--- config.mk ---
export PLATFORM = asap7
export DESIGN_NAME = fifo_wr_arbiter
export DESIGN_NICKNAME = d
export VERILOG_FILES = /design/src/rtl/fifo_wr_arb_pkg.sv /design/src/rtl/rr_pick.sv /design/src/rtl/fifo_wr_arbiter.sv
export SDC_FILE = /design/constraint.sdc
export NUM_CORES = 1
export LEC_CHECK = 0
export BUFFER_PORTS_ARGS = -buffer_cell BUFx4_ASAP7_75t_R
export CORE_UTILIZATION = 53
export CORNER = TC
export DETAILED_ROUTE_END_ITERATION = 8
export PLACE_DENSITY = 0.87
export SLEW_MARGIN = 40
export SYNTH_ARGS = -nofsm -noshare
export SYNTH_HDL_FRONTEND = slang
export SYNTH_SLANG_ARGS = --single-unit
--- constraint.sdc ---
# times in ps, capacitances in fF
create_clock -name Wclk -period 600 [get_ports Wclk]
set_input_delay 120 -clock Wclk [delete_from_list [all_inputs] [get_ports Wclk]]
set_output_delay 120 -clock Wclk [all_outputs]
set_load 2 [all_outputs]
--- src/rtl/fifo_wr_arb_pkg.sv ---
// Shared types and defaults for the FIFO write-side arbiter.
package fifo_wr_arb_pkg;

  typedef enum logic {
    IDLE  = 1'b0,
    GRANT = 1'b1
  } arb_state_t;

  localparam int DEF_DATA_WIDTH  = 8;
  localparam int DEF_NUM_REQ     = 4;
  localparam int DEF_BURST_LEN   = 4;
  localparam int DEF_STALL_WIDTH = 16;

  function automatic int idx_width(input int n);
    return (n > 1) ? $clog2(n) : 1;
  endfunction

endpackage

--- src/rtl/rr_pick.sv ---
// Combinational round-robin picker: first set request strictly after 'last',
// wrapping around, returned both as one-hot and as an index.
module rr_pick #(
  parameter int Num_req   = 4,
  parameter int Idx_width = 2
) (
  input  logic [Num_req-1:0]   req,
  input  logic [Idx_width-1:0] last,
  output logic [Num_req-1:0]   gnt,
  output logic [Idx_width-1:0] idx,
  output logic                 valid
);

  localparam logic [Idx_width:0] NUM = (Idx_width+1)'(Num_req);

  logic [Idx_width-1:0] pos [Num_req];
  logic [Num_req-1:0]   rot_req;

  // rot_req[gi] is the requester sitting gi+1 places after 'last'
  genvar gi;
  generate
    for (gi = 0; gi < Num_req; gi++) begin : g_rot
      logic [Idx_width:0] sum;
      assign sum         = {1'b0, last} + (Idx_width+1)'(gi + 1);
      assign pos[gi]     = (sum >= NUM) ? Idx_width'(sum - NUM) : Idx_width'(sum);
      assign rot_req[gi] = req[pos[gi]];
    end
  endgenerate

  always_comb begin
    valid = |rot_req;
    idx   = '0;
    for (int i = Num_req - 1; i >= 0; i--) begin
      if (rot_req[i]) idx = pos[i];
    end
    gnt = '0;
    if (valid) gnt[idx] = 1'b1;
  end

endmodule

--- src/rtl/fifo_wr_arbiter.sv ---
// Round-robin, burst-bounded arbiter for the async FIFO write port (Wclk domain).
// Define FIFO_WR_ARB_STALL_CNT_EN to add the saturating Stall_cnt output.
module fifo_wr_arbiter
  import fifo_wr_arb_pkg::*;
#(
  parameter int Data_width  = DEF_DATA_WIDTH,
  parameter int Num_req     = DEF_NUM_REQ,
  parameter int Burst_len   = DEF_BURST_LEN
`ifdef FIFO_WR_ARB_STALL_CNT_EN
  ,
  parameter int Stall_width = DEF_STALL_WIDTH
`endif
) (
  input  logic                          Wclk,
  input  logic                          Wrst,
  input  logic [Num_req-1:0]            Req,
  input  logic [Num_req*Data_width-1:0] Req_data,
  input  logic                          Wfull,
  output logic                          Winc,
  output logic [Data_width-1:0]         Wdata,
  output logic [Num_req-1:0]            Ack,
  output logic [Num_req-1:0]            Gnt,
  output logic                          Busy
`ifdef FIFO_WR_ARB_STALL_CNT_EN
  ,
  output logic [Stall_width-1:0]        Stall_cnt
`endif
);

  localparam int IW = idx_width(Num_req);
  localparam int BW = $clog2(Burst_len) + 1;
  localparam logic [BW-1:0] BCNT_LAST = BW'(Burst_len - 1);

  arb_state_t        state_reg, state_next;
  logic [Num_req-1:0] gnt_reg, gnt_next;
  logic              busy_reg, busy_next;
  logic [BW-1:0]     bcnt_reg, bcnt_next;
  logic [IW-1:0]     owner_reg, owner_next;
  logic [IW-1:0]     last_reg, last_next;

  logic [Num_req-1:0] pick_gnt;
  logic [IW-1:0]      pick_idx;
  logic               pick_valid;
  logic               in_grant;
  logic               owner_req;

  rr_pick #(
    .Num_req  (Num_req),
    .Idx_width(IW)
  ) u_rr_pick (
    .req  (Req),
    .last (last_reg),
    .gnt  (pick_gnt),
    .idx  (pick_idx),
    .valid(pick_valid)
  );

  assign in_grant  = (state_reg == GRANT);
  assign owner_req = Req[owner_reg];

  // Write strobe is a same-cycle function of Wfull so the FIFO sees it on this edge
  always_comb begin
    Winc  = in_grant & owner_req & ~Wfull;
    Wdata = '0;
    if (in_grant) Wdata = Req_data[owner_reg*Data_width +: Data_width];
    Ack   = gnt_reg & {Num_req{Winc}};
  end

  assign Gnt  = gnt_reg;
  assign Busy = busy_reg;

  always_comb begin
    state_next = state_reg;
    gnt_next   = gnt_reg;
    busy_next  = busy_reg;
    bcnt_next  = bcnt_reg;
    owner_next = owner_reg;
    last_next  = last_reg;
    case (state_reg)
      IDLE: begin
        if (pick_valid) begin
          state_next = GRANT;
          gnt_next   = pick_gnt;
          owner_next = pick_idx;
          bcnt_next  = '0;
          busy_next  = 1'b1;
        end
      end
      GRANT: begin
        if (Winc) bcnt_next = bcnt_reg + 1'b1;
        // Owner withdrawal and burst exhaustion share one exit path
        if (!owner_req || (Winc && (bcnt_reg == BCNT_LAST))) begin
          state_next = IDLE;
          last_next  = owner_reg;
          gnt_next   = '0;
          busy_next  = 1'b0;
          bcnt_next  = '0;
        end
      end
      default: state_next = IDLE;
    endcase
  end

  always_ff @(posedge Wclk or negedge Wrst) begin
    if (!Wrst) begin
      state_reg <= IDLE;
      gnt_reg   <= '0;
      busy_reg  <= 1'b0;
      bcnt_reg  <= '0;
      owner_reg <= '0;
      last_reg  <= IW'(Num_req - 1);
    end else begin
      state_reg <= state_next;
      gnt_reg   <= gnt_next;
      busy_reg  <= busy_next;
      bcnt_reg  <= bcnt_next;
      owner_reg <= owner_next;
      last_reg  <= last_next;
    end
  end

`ifdef FIFO_WR_ARB_STALL_CNT_EN
  logic [Stall_width-1:0] stall_reg;

  always_ff @(posedge Wclk or negedge Wrst) begin
    if (!Wrst) begin
      stall_reg <= '0;
    end else if (in_grant && owner_req && Wfull && !(&stall_reg)) begin
      stall_reg <= stall_reg + 1'b1;
    end
  end

  assign Stall_cnt = stall_reg;
`endif

endmodule

-- Yosys cells after proc, flatten, opt, wreduce, memory -nomap -nowiden
Index checks and enable logic that the tools add are counted.
- multiplexer cells: 34
- $add $sub $neg: 9
- shift-type cells: 1
- divide/modulo/power cells: 0
- multipliers: 0
- magnitude comparators: 11
- bitwise gates (word level): 5
- equal/unequal tests: 4
- reduce and logical (&&, ||, !) cells: 9
- operators with widths (kind ; number):
    $shiftx A32 B6 Y8 ; 1
    $lt A2 B3 Y1 const B ; 6
    $mux W2 ; 8
    $ge A3 B3 Y1 const B ; 4
    $bmux W1 S2 ; 5
    $mux W1 ; 10
    $mux W3 ; 3
    $mux W4 ; 2
    $mux W8 ; 1
    $pmux W4 S2 ; 1
    $reduce_and A2 Y1 ; 4
    $sub A2 B1 Y2 const B ; 4
    $add A2 B2 Y3 const B ; 2
    $pmux W3 S2 ; 1
    $and A4 B4 Y4 ; 1
    $pmux W1 S2 ; 2
    $reduce_or A4 Y1 ; 1
    $add A2 B1 Y3 const B ; 1
    $add A2 B3 Y3 const B ; 1
    $add A3 B1 Y3 const B ; 1
    $eq A3 B2 Y1 const B ; 1
    $ne A3 B2 Y1 const B ; 1
    $and A1 B1 Y1 ; 2
    $demux W1 S2 ; 1
    other kinds (7) ; 9
- logic and storage cells: 79
- register bits after elaboration: 13
- memories: 0
- output and inout port bits: 18
- memory bits (read-only): 0
- input bits: 39
- latch bits: 0
- RAM bits: 0

-- Longest topological paths before layout
Gate-level depths: netlist of the first run.
- word-level depth: 15
- gate-level depth with buffers: 6
- depth with buffers taken out: 5

-- Cells and area by module
A second synthesis of the first run with hierarchy kept.
- cell total of the unflattened synthesis: 169
- area total of the unflattened synthesis: 18.925 µm²
- by module, submodules not included (module ; cells an instance ; seq. area each (µm²) ; times used ; area each (µm²)):
    fifo_wr_arbiter ; 135 ; 4.928 ; 1 ; 15.644
    rr_pick ; 34 ; 0.000 ; 1 ; 3.280

-- Worst setup path before layout of the first run
No wires, ideal clock.
- path type: input -> output
- start point: in Req[2]
- end point: out Ack[0]
- cell stages on the path: 6
- path buffers: 1
- data required time: 480.0 ps
- data arrival time: 257.6 ps
- setup slack: 222.4 ps
- cells stage by stage: NAND2x1 OA211x2 OR3x1 OR2x2 BUFx6f NOR2x1
- word-level cells in the longest chain between the ends: 5
- RTL lines (what ; RTL line ; text):
    start: declaration ; fifo_wr_arbiter.sv:16 ; input logic [Num_req-1:0] Req,
    $bmux W1 S2 ; fifo_wr_arbiter.sv:59 ; assign owner_req = Req[owner_reg];
    $mux W1 (not written as such) ; fifo_wr_arbiter.sv:59 ;
    $and A1 B1 Y1 (2 in a row) ; fifo_wr_arbiter.sv:63 ; Winc = in_grant & owner_req & ~Wfull;
    $and A4 B4 Y4 ; fifo_wr_arbiter.sv:66 ; Ack = gnt_reg & {Num_req{Winc}};
    end: declaration ; fifo_wr_arbiter.sv:21 ; output logic [Num_req-1:0] Ack,
No other way between the ends. The select of a mux whose other input is x is not followed.

-- Final worst setup path of the first run
- start point: reg owner_reg[0]
- end point: out Wdata[3]
- word-level cells in the longest chain between the ends: 2
- RTL lines (what ; RTL line ; text):
    start: declaration ; fifo_wr_arbiter.sv:38 ; logic [IW-1:0] owner_reg, owner_next;
    start signal: assignment ; fifo_wr_arbiter.sv:117 ; owner_reg <= owner_next;
    $shiftx A32 B6 Y8 ; fifo_wr_arbiter.sv:65 ; if (in_grant) Wdata = Req_data[owner_reg*Data_width +: Data_width];
    $mux W8 ; fifo_wr_arbiter.sv:65 ;
    end: declaration ; fifo_wr_arbiter.sv:20 ; output logic [Data_width-1:0] Wdata,
No other way between the ends.

==> results.md, run 1 <==
* Hold crit path type: register to register
* Worst hold endpoint: bcnt_reg[2]$_DFFE_PN0P_
* Overall power at 0.241 mW
* Static leakage at 19.4 nW
* Worst-path clk slew at 25 ps
* M2 WL at 123 um
* Die height at 7.61 um
* Switching portion of total power at 0.394
* Slew margin rel. at 0.530
* Largest net degree at the start of global routing at 23
* Synth-to-Final Area Change at 42.1%
* CP max stage cell: DFFASRHQNx1
* CP cell instances: INVx2 -> AO21x1 -> OR2x4 -> OA211x2 -> BUFx4
* Routed WL at 405 um
* Clk network pwr share at 0.063
* Seq/Total Area, Yosys at 0.295
* Total negative slack at 0 ps
* Fmax at 2080 MHz
* Seq cells post-synth at 13
* Initial DRC Count at 34
* Clk sinks at 13
* DRT Pass-1 Iters at 2
* Crit path launch type: register
* Peak VDD IR at 5.60 mV
* CP endpoint kind: output port
* Top sig layer: M5
* M4 routed WL at 27 um
* Clock period minus worst slack at 481 ps
* Critical R2R Capture: bcnt_reg[1]$_DFFE_PN0P_
* Distinct cells, synth at 31
* Area of the multi-input gates at 10.2 sq um
* Final period utilization at 0.801
* Hold Violations, Final at 0
* Routability Congestion at 0.499
* Mean Syn Cell Area at 0.121 sq um
* Die X at 7.61 um
* Post-CTS sizing at 0
* Remaining global-route overflow at 0
* H-tree levels at 1
* Synth Warn # at 1
* Layout cell share with drive strength beyond 1 at 0.564
* Count of hold-fix buffers inserted at cts at 0
* Final clock skew at 3.31 ps
* WP data required at 480 ps
* Full die area at 58.0 sq um
* Clock Latency Late Sink at 42 ps
* Reg2reg start: owner_reg[1]$_DFFE_PN0P_
* Switch Pwr at 0.0950 mW
* TritonCTS clock tree: built
* Slew Viols, Final at 0
* Antenna cells at 0
* Final antenna-violating net count at 0
* DRC Markers at 0
* Vias in the first global route at 1,541
* DR vias/cell at 6.19
* Sequential cell area at 4.93 sq um
* Wire per inst at 1.66 um
* First-pass GRT wire length at 668 um
* M3 wire len at 208 um
* NumNets Final at 244
* R2R Setup Slk at 292 ps
* GRT Total Usage at 0.0883
* Comb power frac at 0.698
* Worst Path Max Fanout at 22
* Starting Density at 0.556
* RSZ-0062 raised after global routing: no
* Ports at 57
* Vias at 1,511
* CTS root buffer: BUFx2
* Core ar. at 30.0 sq um
* Critical path class: register to output port
* Layout fillers at 164
* Slowest stage delay, CP at 124 ps
* CP arrival at 361 ps
* PD cells at 10,200 nW/um^2
* Final setup fails at 0
* CTS Buf Count at 3
* Synth Cell Area at 16.7 sq um
* Max_cap viols at 0
* Clk buf depth at 2
* Post-DP HPWL at 344 um
* R2R cell count at 5
* Gate Count Post-Synth at 138
* Status: completed
* Site row count at 20
* Worst-Margin Slew at 150 ps
* Worst hold path cell count at 1
* Port buffer count at 56
* Int Power at 0.146 mW
* Hold path startpoint: bcnt_reg[2]$_DFFE_PN0P_
* Postcts setup bufs at 0
* Fraction of power consumed by sequential logic at 0.239
* Max reg flops at 4
synth_stat cells:
cell type    number  area [sq um]
AO32x2            2         0.262
NOR2x1            8         0.700
NOR3x1            1         0.160
INVx1            16         0.700
NAND2x1           5         0.437
BUFx2             2         0.146
NAND2x2           1         0.146
AND2x2           19          1.66
BUFx3             1        0.0875
OA21x2            5         0.510
INVx2             2         0.117
OA31x2            1         0.219
AOI22x1           1         0.146
OR4x2             1         0.117
AO32x1            1         0.117
OR2x4             8         0.933
AOI21x1           1         0.117
OAI22x1           2         0.292
BUFx6f            3         0.437
AO21x1           20          1.75
OR2x2             4         0.350
AO22x1            2         0.262
OA211x2          11          1.28
TIEHIx1           1        0.0437
OR3x1             1        0.0875
OR4x1             2         0.204
AND3x2            1         0.102
AND3x1            1        0.0875
DFFASRHQNx1      13          4.93
AO221x1           1         0.146
NAND3x1           1         0.160
worst max-delay path: cells and delay by family (launching register included):
kind,cells,cell delay (ps)
flip-flops,1,124
buffers and inverters,2,89
AO/OA/AOI/OAI,2,72
AND/OR/NAND/NOR,1,31
how the worst max path moves through the flow:
stage	start	end	slack, ps	depth (start not counted)
final	owner_reg[0]$_DFFE_PN0P_	Wdata[3]	119	5
after global routing	owner_reg[0]$_DFFE_PN0P_	Wdata[3]	104	5
after CTS	owner_reg[0]$_DFFE_PN0P_	Wdata[7]	121	5
after detailed placement	Req[2]	Ack[2]	170	7
after global placement	Req[2]	Ack[1]	175	7
after floorplan	Req[2]	Ack[0]	222	6
per-stage QoR:
| step | hold slack (ps) | setup slack [ps] | cell area [sq um] | instances | utilization |
|---|---|---|---|---|---|
| 2_1_floorplan | 56.0 | 222 | 17.2 | 150 | - |
| 3_3_place_gp | 59.1 | 175 | 23.4 | 240 | 0.781 |
| 3_5_place_dp | 58.5 | 170 | 23.4 | 240 | 0.781 |
| 4_1_cts | 57.8 | 121 | 23.7 | 244 | 0.790 |
| 5_1_grt | 60.4 | 104 | 23.7 | 244 | 0.790 |
| 6_report | 57.6 | 119 | 23.7 | 244 | 0.790 |
routing by layer:
layer,vias up,GRT usage
M6,0,0
M4,52,0.0311
M3,105,0.184
M1,590,-
M7,-,0
M2,764,0.162
M5,0,0.0556
placed cells by master, fill, tap and decap left out:
cell	netlist	layout
NAND3x1	1	1
OA211x2	11	11
OR2x2	4	4
AO22x1	2	2
INVx2	2	2
BUFx4	0	56
AO32x2	2	2
AND3x1	1	1
AO32x1	1	1
NOR3x1	1	1
NOR2x1	8	8
AO21x1	20	20
TIEHIx1	1	13
OR2x4	8	8
AOI21x1	1	1
OA21x2	5	5
OAI22x1	2	2
OA31x2	1	1
OR4x1	2	2
AOI22x1	1	1
INVx1	16	16
AND3x2	1	1
NAND2x2	1	1
AND2x2	19	19
DFFASRHQNx1	13	13
OR3x1	1	1
AO221x1	1	1
OR4x2	1	1
NAND2x1	5	5
BUFx2	2	4
power groups by stage:
stage,sequential [mW],combinational (mW),clock [mW]
2_1_floorplan,0.0499,0.137,0
3_5_place_dp,0.0583,0.169,0
3_3_place_gp,0.0575,0.166,0
5_1_grt,0.0589,0.175,0.0164
6_report,0.0576,0.168,0.0152
4_1_cts,0.0576,0.169,0.0153
cells by family after synthesis:
logic type | after synthesis | share of synthesized area
compound gates | 47 | 0.305
buf+inv | 24 | 0.0890
flops | 13 | 0.295
other cells | 1 | 0.00262
simple gates | 53 | 0.308
area by class of cell:
| cell class | instances | share of cell area |
|---|---|---|
| sequential | 13 | 0.208 |
| inverter | 18 | 0.0344 |
| timing repair buffer | 56 | 0.241 |
| clock buffer | 4 | 0.0123 |
| tie | 13 | 0.0240 |
| tap | 40 | 0.0491 |
| multi-input combinational | 100 | 0.432 |
Note: power is estimated with default switching activity, not from simulation.
==> run 2, diff against run 1 <==
--- a/config.mk
+++ b/config.mk
@@ -6,10 +6,10 @@
 export NUM_CORES = 1
 export LEC_CHECK = 0
 export BUFFER_PORTS_ARGS = -buffer_cell BUFx4_ASAP7_75t_R
-export CORE_UTILIZATION = 53
+export CORE_UTILIZATION = 49
 export CORNER = TC
 export DETAILED_ROUTE_END_ITERATION = 8
-export PLACE_DENSITY = 0.87
+export PLACE_DENSITY = 0.82
 export SLEW_MARGIN = 40
 export SYNTH_ARGS = -nofsm -noshare
 export SYNTH_HDL_FRONTEND = slang
==> constraint.sdc (replaced) <==
# times in ps, capacitances in fF
create_clock -name Wclk -period 492 [get_ports Wclk]
set_input_delay 98.4 -clock Wclk [delete_from_list [all_inputs] [get_ports Wclk]]
set_output_delay 98.4 -clock Wclk [all_outputs]
set_load 2 [all_outputs]
==> results.md, run 2 (same netlist as run 1, synthesis figures left out) <==
* Status: completed
* Slew margin rel. at 0.546
* Final setup fails at 0
* Hold Violations, Final at 0
* Wire per inst at 1.50 um
* Post-CTS sizing at 0
* CTS Buf Count at 3
* Post-place setup slack at 86.9 ps
* Reg2reg start: owner_reg[1]$_DFFE_PN0P_
* Layout cell share with drive strength beyond 1 at 0.564
* Clock period minus worst slack at 454 ps
* Worst-path clk slew at 27 ps
* Post-DP HPWL at 318 um
* Worst Path Max Fanout at 22
* NumNets Final at 244
* First-pass GRT wire length at 612 um
* RSZ-0062 raised after global routing: no
* CP endpoint kind: output port
* DRT Pass-1 Iters at 2
* Fmax at 2200 MHz
* Critical path class: register to output port
* Ports at 57
* GRT Total Usage at 0.0802
* Most frequent cells in the layout: BUFx4 (56), AO21x1 (20), AND2x2 (19)
* Min Hold Slack at 52.8 ps
* CTS root buffer: BUFx2
* Routability Congestion at 0.481
* Fin worst setup slack at 38.1 ps
* Starting Density at 0.510
* Postcts setup bufs at 0
* Slew Viols, Final at 0
* Overall power at 0.298 mW
* Clk buf depth at 2
* Port buffer count at 56
* Synth-to-Final Area Change at 43.2%
* Fin cells at 246
* Largest net degree at the start of global routing at 23
* Vias at 1,465
* Hold crit path type: input port to asynchronous set/reset pin
* Site row count at 21
* Total negative slack at 0 ps
* DRC Markers at 0
* Routed WL at 369 um
* Commonest non-fill, non-tap cell in the layout: BUFx4
* Clock Latency Late Sink at 43 ps
* Final antenna-violating net count at 0
* Max_cap viols at 0
* Count of hold-fix buffers inserted at cts at 0
* Initial DRC Count at 21
* R2R Setup Slk at 185 ps
* Slowest stage delay, CP at 121 ps
* CP max stage cell: DFFASRHQNx1
* Worst-Margin Slew at 145 ps
* Layout fillers at 188
* Vias in the first global route at 1,454
* Static leakage at 19.6 nW
* CP arrival at 356 ps
* Crit path launch type: register
* WP data required at 394 ps
* Final clock skew at 3.89 ps
* Antenna cells at 0
* Core ar. at 32.8 sq um
* Full die area at 61.4 sq um
* PD cells at 12,500 nW/um^2
* Max reg flops at 4
* CP cell instances: INVx2 -> AO21x1 -> OR2x4 -> OA211x2 -> BUFx4
* CP startpoint: owner_reg[0]$_DFFE_PN0P_
* Remaining global-route overflow at 0
* Clk sinks at 13
* Peak VDD IR at 7.29 mV
* Placed cell count at 242
* Die height at 7.84 um
* Final period utilization at 0.923
* DR vias/cell at 5.96
* TritonCTS clock tree: built
* H-tree levels at 1
* Die X at 7.84 um
run 2: changes by cell type in the layout (fill, tap and decap cells not counted):
cell and delta:
BUFx10 +1, BUFx2 -1
run 2: worst max-delay path: cells and delay by family (launching register included):
kind                   cells  cell delay [ps]
buffers and inverters      2               86
AOI/OAI and AO/OA          2               72
DFF                        1              121
and+or+nand+nor            1               31
run 2: where the power goes:
| group | switching, mW | internal, mW | leakage [nW] | total [mW] |
|---|---|---|---|---|
| Clock | 0.0107 | 0.0147 | 0.512 | 0.0255 |
| Sequential | 0.0222 | 0.0471 | 2.18 | 0.0693 |
| Combinational | 0.0809 | 0.123 | 17.0 | 0.203 |
| Total | 0.114 | 0.184 | 19.6 | 0.298 |
run 2: routing by layer:
layer	track usage	routed length [um]
M3	0.154	171
M6	0	0
M5	0.0598	50
M4	0.0319	32
M2	0.153	114
M7	0	0
run 2: final timing paths:
path / to / cells after the start
worst max-delay path: Wdata[0] / 5
worst min-delay path: Gnt[1]$_DFFE_PN0P_ / 1
worst max register to register: bcnt_reg[1]$_DFFE_PN0P_ / 5
worst min register to register: bcnt_reg[2]$_DFFE_PN0P_ / 1
max in group asynchronous: last_reg[1]$_DFFE_PN1P_ / 1
min in group Wclk: bcnt_reg[2]$_DFFE_PN0P_ / 1
run 2: stage by stage:
| stage | cell area (sq um) | utilization |
|---|---|---|
| after global routing | 23.9 | 0.730 |
| after global placement | 23.5 | 0.717 |
| after detailed placement | 23.5 | 0.717 |
| final | 23.9 | 0.730 |
| after CTS | 23.9 | 0.730 |
| after floorplan | 17.2 | - |
run 2: final cells by class:
cell class | count | area [sq um] | share of cell area
multi-input combinational | 100 | 10.2 | 0.428
timing repair buffer | 56 | 5.72 | 0.239
sequential | 13 | 4.93 | 0.206
tap | 42 | 1.22 | 0.0512
inverter | 18 | 0.816 | 0.0341
tie | 13 | 0.569 | 0.0238
clock buffer | 4 | 0.423 | 0.0177
==> run 3, diff against run 2 <==
--- a/config.mk
+++ b/config.mk
@@ -9,7 +9,9 @@
 export CORE_UTILIZATION = 49
 export CORNER = TC
 export DETAILED_ROUTE_END_ITERATION = 8
+export HOLD_SLACK_MARGIN = 8.0
 export PLACE_DENSITY = 0.82
+export REMOVE_ABC_BUFFERS = 1
 export SLEW_MARGIN = 40
 export SYNTH_ARGS = -nofsm -noshare
 export SYNTH_HDL_FRONTEND = slang
==> results.md, run 3 (same netlist as run 1, synthesis figures left out) <==
* Status: completed
* GRT Total Usage at 0.0800
* Remaining global-route overflow at 0
* Largest net degree at the start of global routing at 18
* Worst Path Max Fanout at 11
* Port buffer count at 56
* Max reg flops at 4
* R2R cell count at 5
* Top sig layer: M5
* Critical R2R Capture: bcnt_reg[1]$_DFFE_PN0P_
* First-pass GRT wire length at 625 um
* Count of hold-fix buffers inserted at cts at 0
* Commonest non-fill, non-tap cell in the layout: BUFx4
* Util after Layout at 0.729
* PD cells at 12,300 nW/um^2
* Final setup fails at 0
* Hold crit path type: input port to asynchronous set/reset pin
* Ports at 57
* Worst-Margin Slew at 91.4 ps
* Vias in the first global route at 1,521
* DRT Pass-1 Iters at 2
* CP arrival at 340 ps
* Routed WL at 378 um
* Slew margin rel. at 0.714
* Clk sinks at 13
* CP cell instances: INVx2 -> OA211x2 -> OR3x1 -> OR2x2 -> NOR2x1 -> BUFx4
* Crit path launch type: register
* Synth-to-Final Area Change at 42.9%
* Die X at 7.84 um
* Post-place setup slack at 101 ps
* Area of the multi-input gates at 10.2 sq um
* Slowest stage delay, CP at 96 ps
* CP Buf/Inv Count at 2
* Reg2reg start: owner_reg[1]$_DFFE_PN0P_
* Slew Viols, Final at 0
* M4 routed WL at 53 um
* Post-DP HPWL at 326 um
* Max_cap viols at 0
* Total negative slack at 0 ps
* TritonCTS clock tree: built
* DRC Markers at 0
* Antenna cells at 0
* Hold Violations, Final at 0
* Postcts setup bufs at 0
* CTS Buf Count at 3
* Clk buf depth at 2
* Most frequent cells in the layout: BUFx4 (56), AO21x1 (20), AND2x2 (19)
* Final clock skew at 3.88 ps
* WP data required at 394 ps
* Wire per inst at 1.53 um
* Die height at 7.84 um
* Initial DRC Count at 35
* CP endpoint kind: output port
* CTS root buffer: BUFx2
* Clock Latency Late Sink at 42 ps
* Final period utilization at 0.891
* Clock period minus worst slack at 439 ps
* Sequential cell area at 4.93 sq um
* Worst-path clk slew at 26 ps
* Layout cell share with drive strength beyond 1 at 0.566
* M2 WL at 116 um
* Full die area at 61.4 sq um
* Static leakage at 19.5 nW
* CP max stage cell: DFFASRHQNx1
* Routability Congestion at 0.489
* DR vias/cell at 5.90
* Fmax at 2280 MHz
* Peak VDD IR at 7.41 mV
* Cell family with most CP delay: flip-flops
* RSZ-0062 raised after global routing: no
* NumNets Final at 245
* H-tree levels at 1
* Min Hold Slack at 53.5 ps
* Critical path class: register to output port
* R2R Setup Slk at 183 ps
* Final antenna-violating net count at 0
* Core ar. at 32.8 sq um
* Vias at 1,457
* Post-CTS sizing at 0
* Fin worst setup slack at 53.4 ps
* Overall power at 0.294 mW
* Starting Density at 0.510
* Site row count at 21
* Layout fillers at 192
* M3 wire len at 177 um
[run 3: worst register-to-register path: stages (launching register included)]
cell and delay, ps:
DFFASRHQNx1 96, INVx2 37, OA211x2 56, OR4x1 52
NAND3x1 23, AND3x2 31
[run 3: worst max path at each step]
stage / to / slack, ps / cells after the start / start
finish: Ack[3] / 53 / 6 / owner_reg[1]$_DFFE_PN0P_
CTS: Ack[3] / 51 / 6 / owner_reg[1]$_DFFE_PN0P_
global route: Ack[3] / 37 / 6 / owner_reg[1]$_DFFE_PN0P_
floorplan: Wdata[0] / 137 / 4 / owner_reg[0]$_DFFE_PN0P_
global placement: Ack[3] / 101 / 6 / owner_reg[1]$_DFFE_PN0P_
detailed placement: Ack[3] / 101 / 6 / owner_reg[1]$_DFFE_PN0P_
[run 3: area by class of cell]
cell class	count	area share
Tie cell	13	0.0238
Tap cell	42	0.0513
Inverter	18	0.0342
Sequential cell	13	0.206
Clock buffer	4	0.0122
Timing Repair Buffer	57	0.243
Multi-Input combinational cell	100	0.429
[run 3: per-layer routing]
layer  global-route usage  up-vias
M5                 0.0389        0
M7                      0        -
M3                  0.161      107
M4                 0.0396       31
M2                  0.155      727
M1                      -      592
M6                      0        0
[run 3: report_power, final]
part / leakage, nW / internal [mW] / switching, mW
registers: 2.18 / 0.0471 / 0.0187
clock network: 0.273 / 0.00826 / 0.0102
logic: 17.1 / 0.124 / 0.0859
total: 19.5 / 0.179 / 0.115
[run 3: per-stage QoR]
stage,std cells,instance area (sq um)
3_3_place_gp,243,23.6
3_5_place_dp,243,23.6
6_report,247,23.9
5_1_grt,247,23.9
2_1_floorplan,144,16.6
4_1_cts,247,23.9
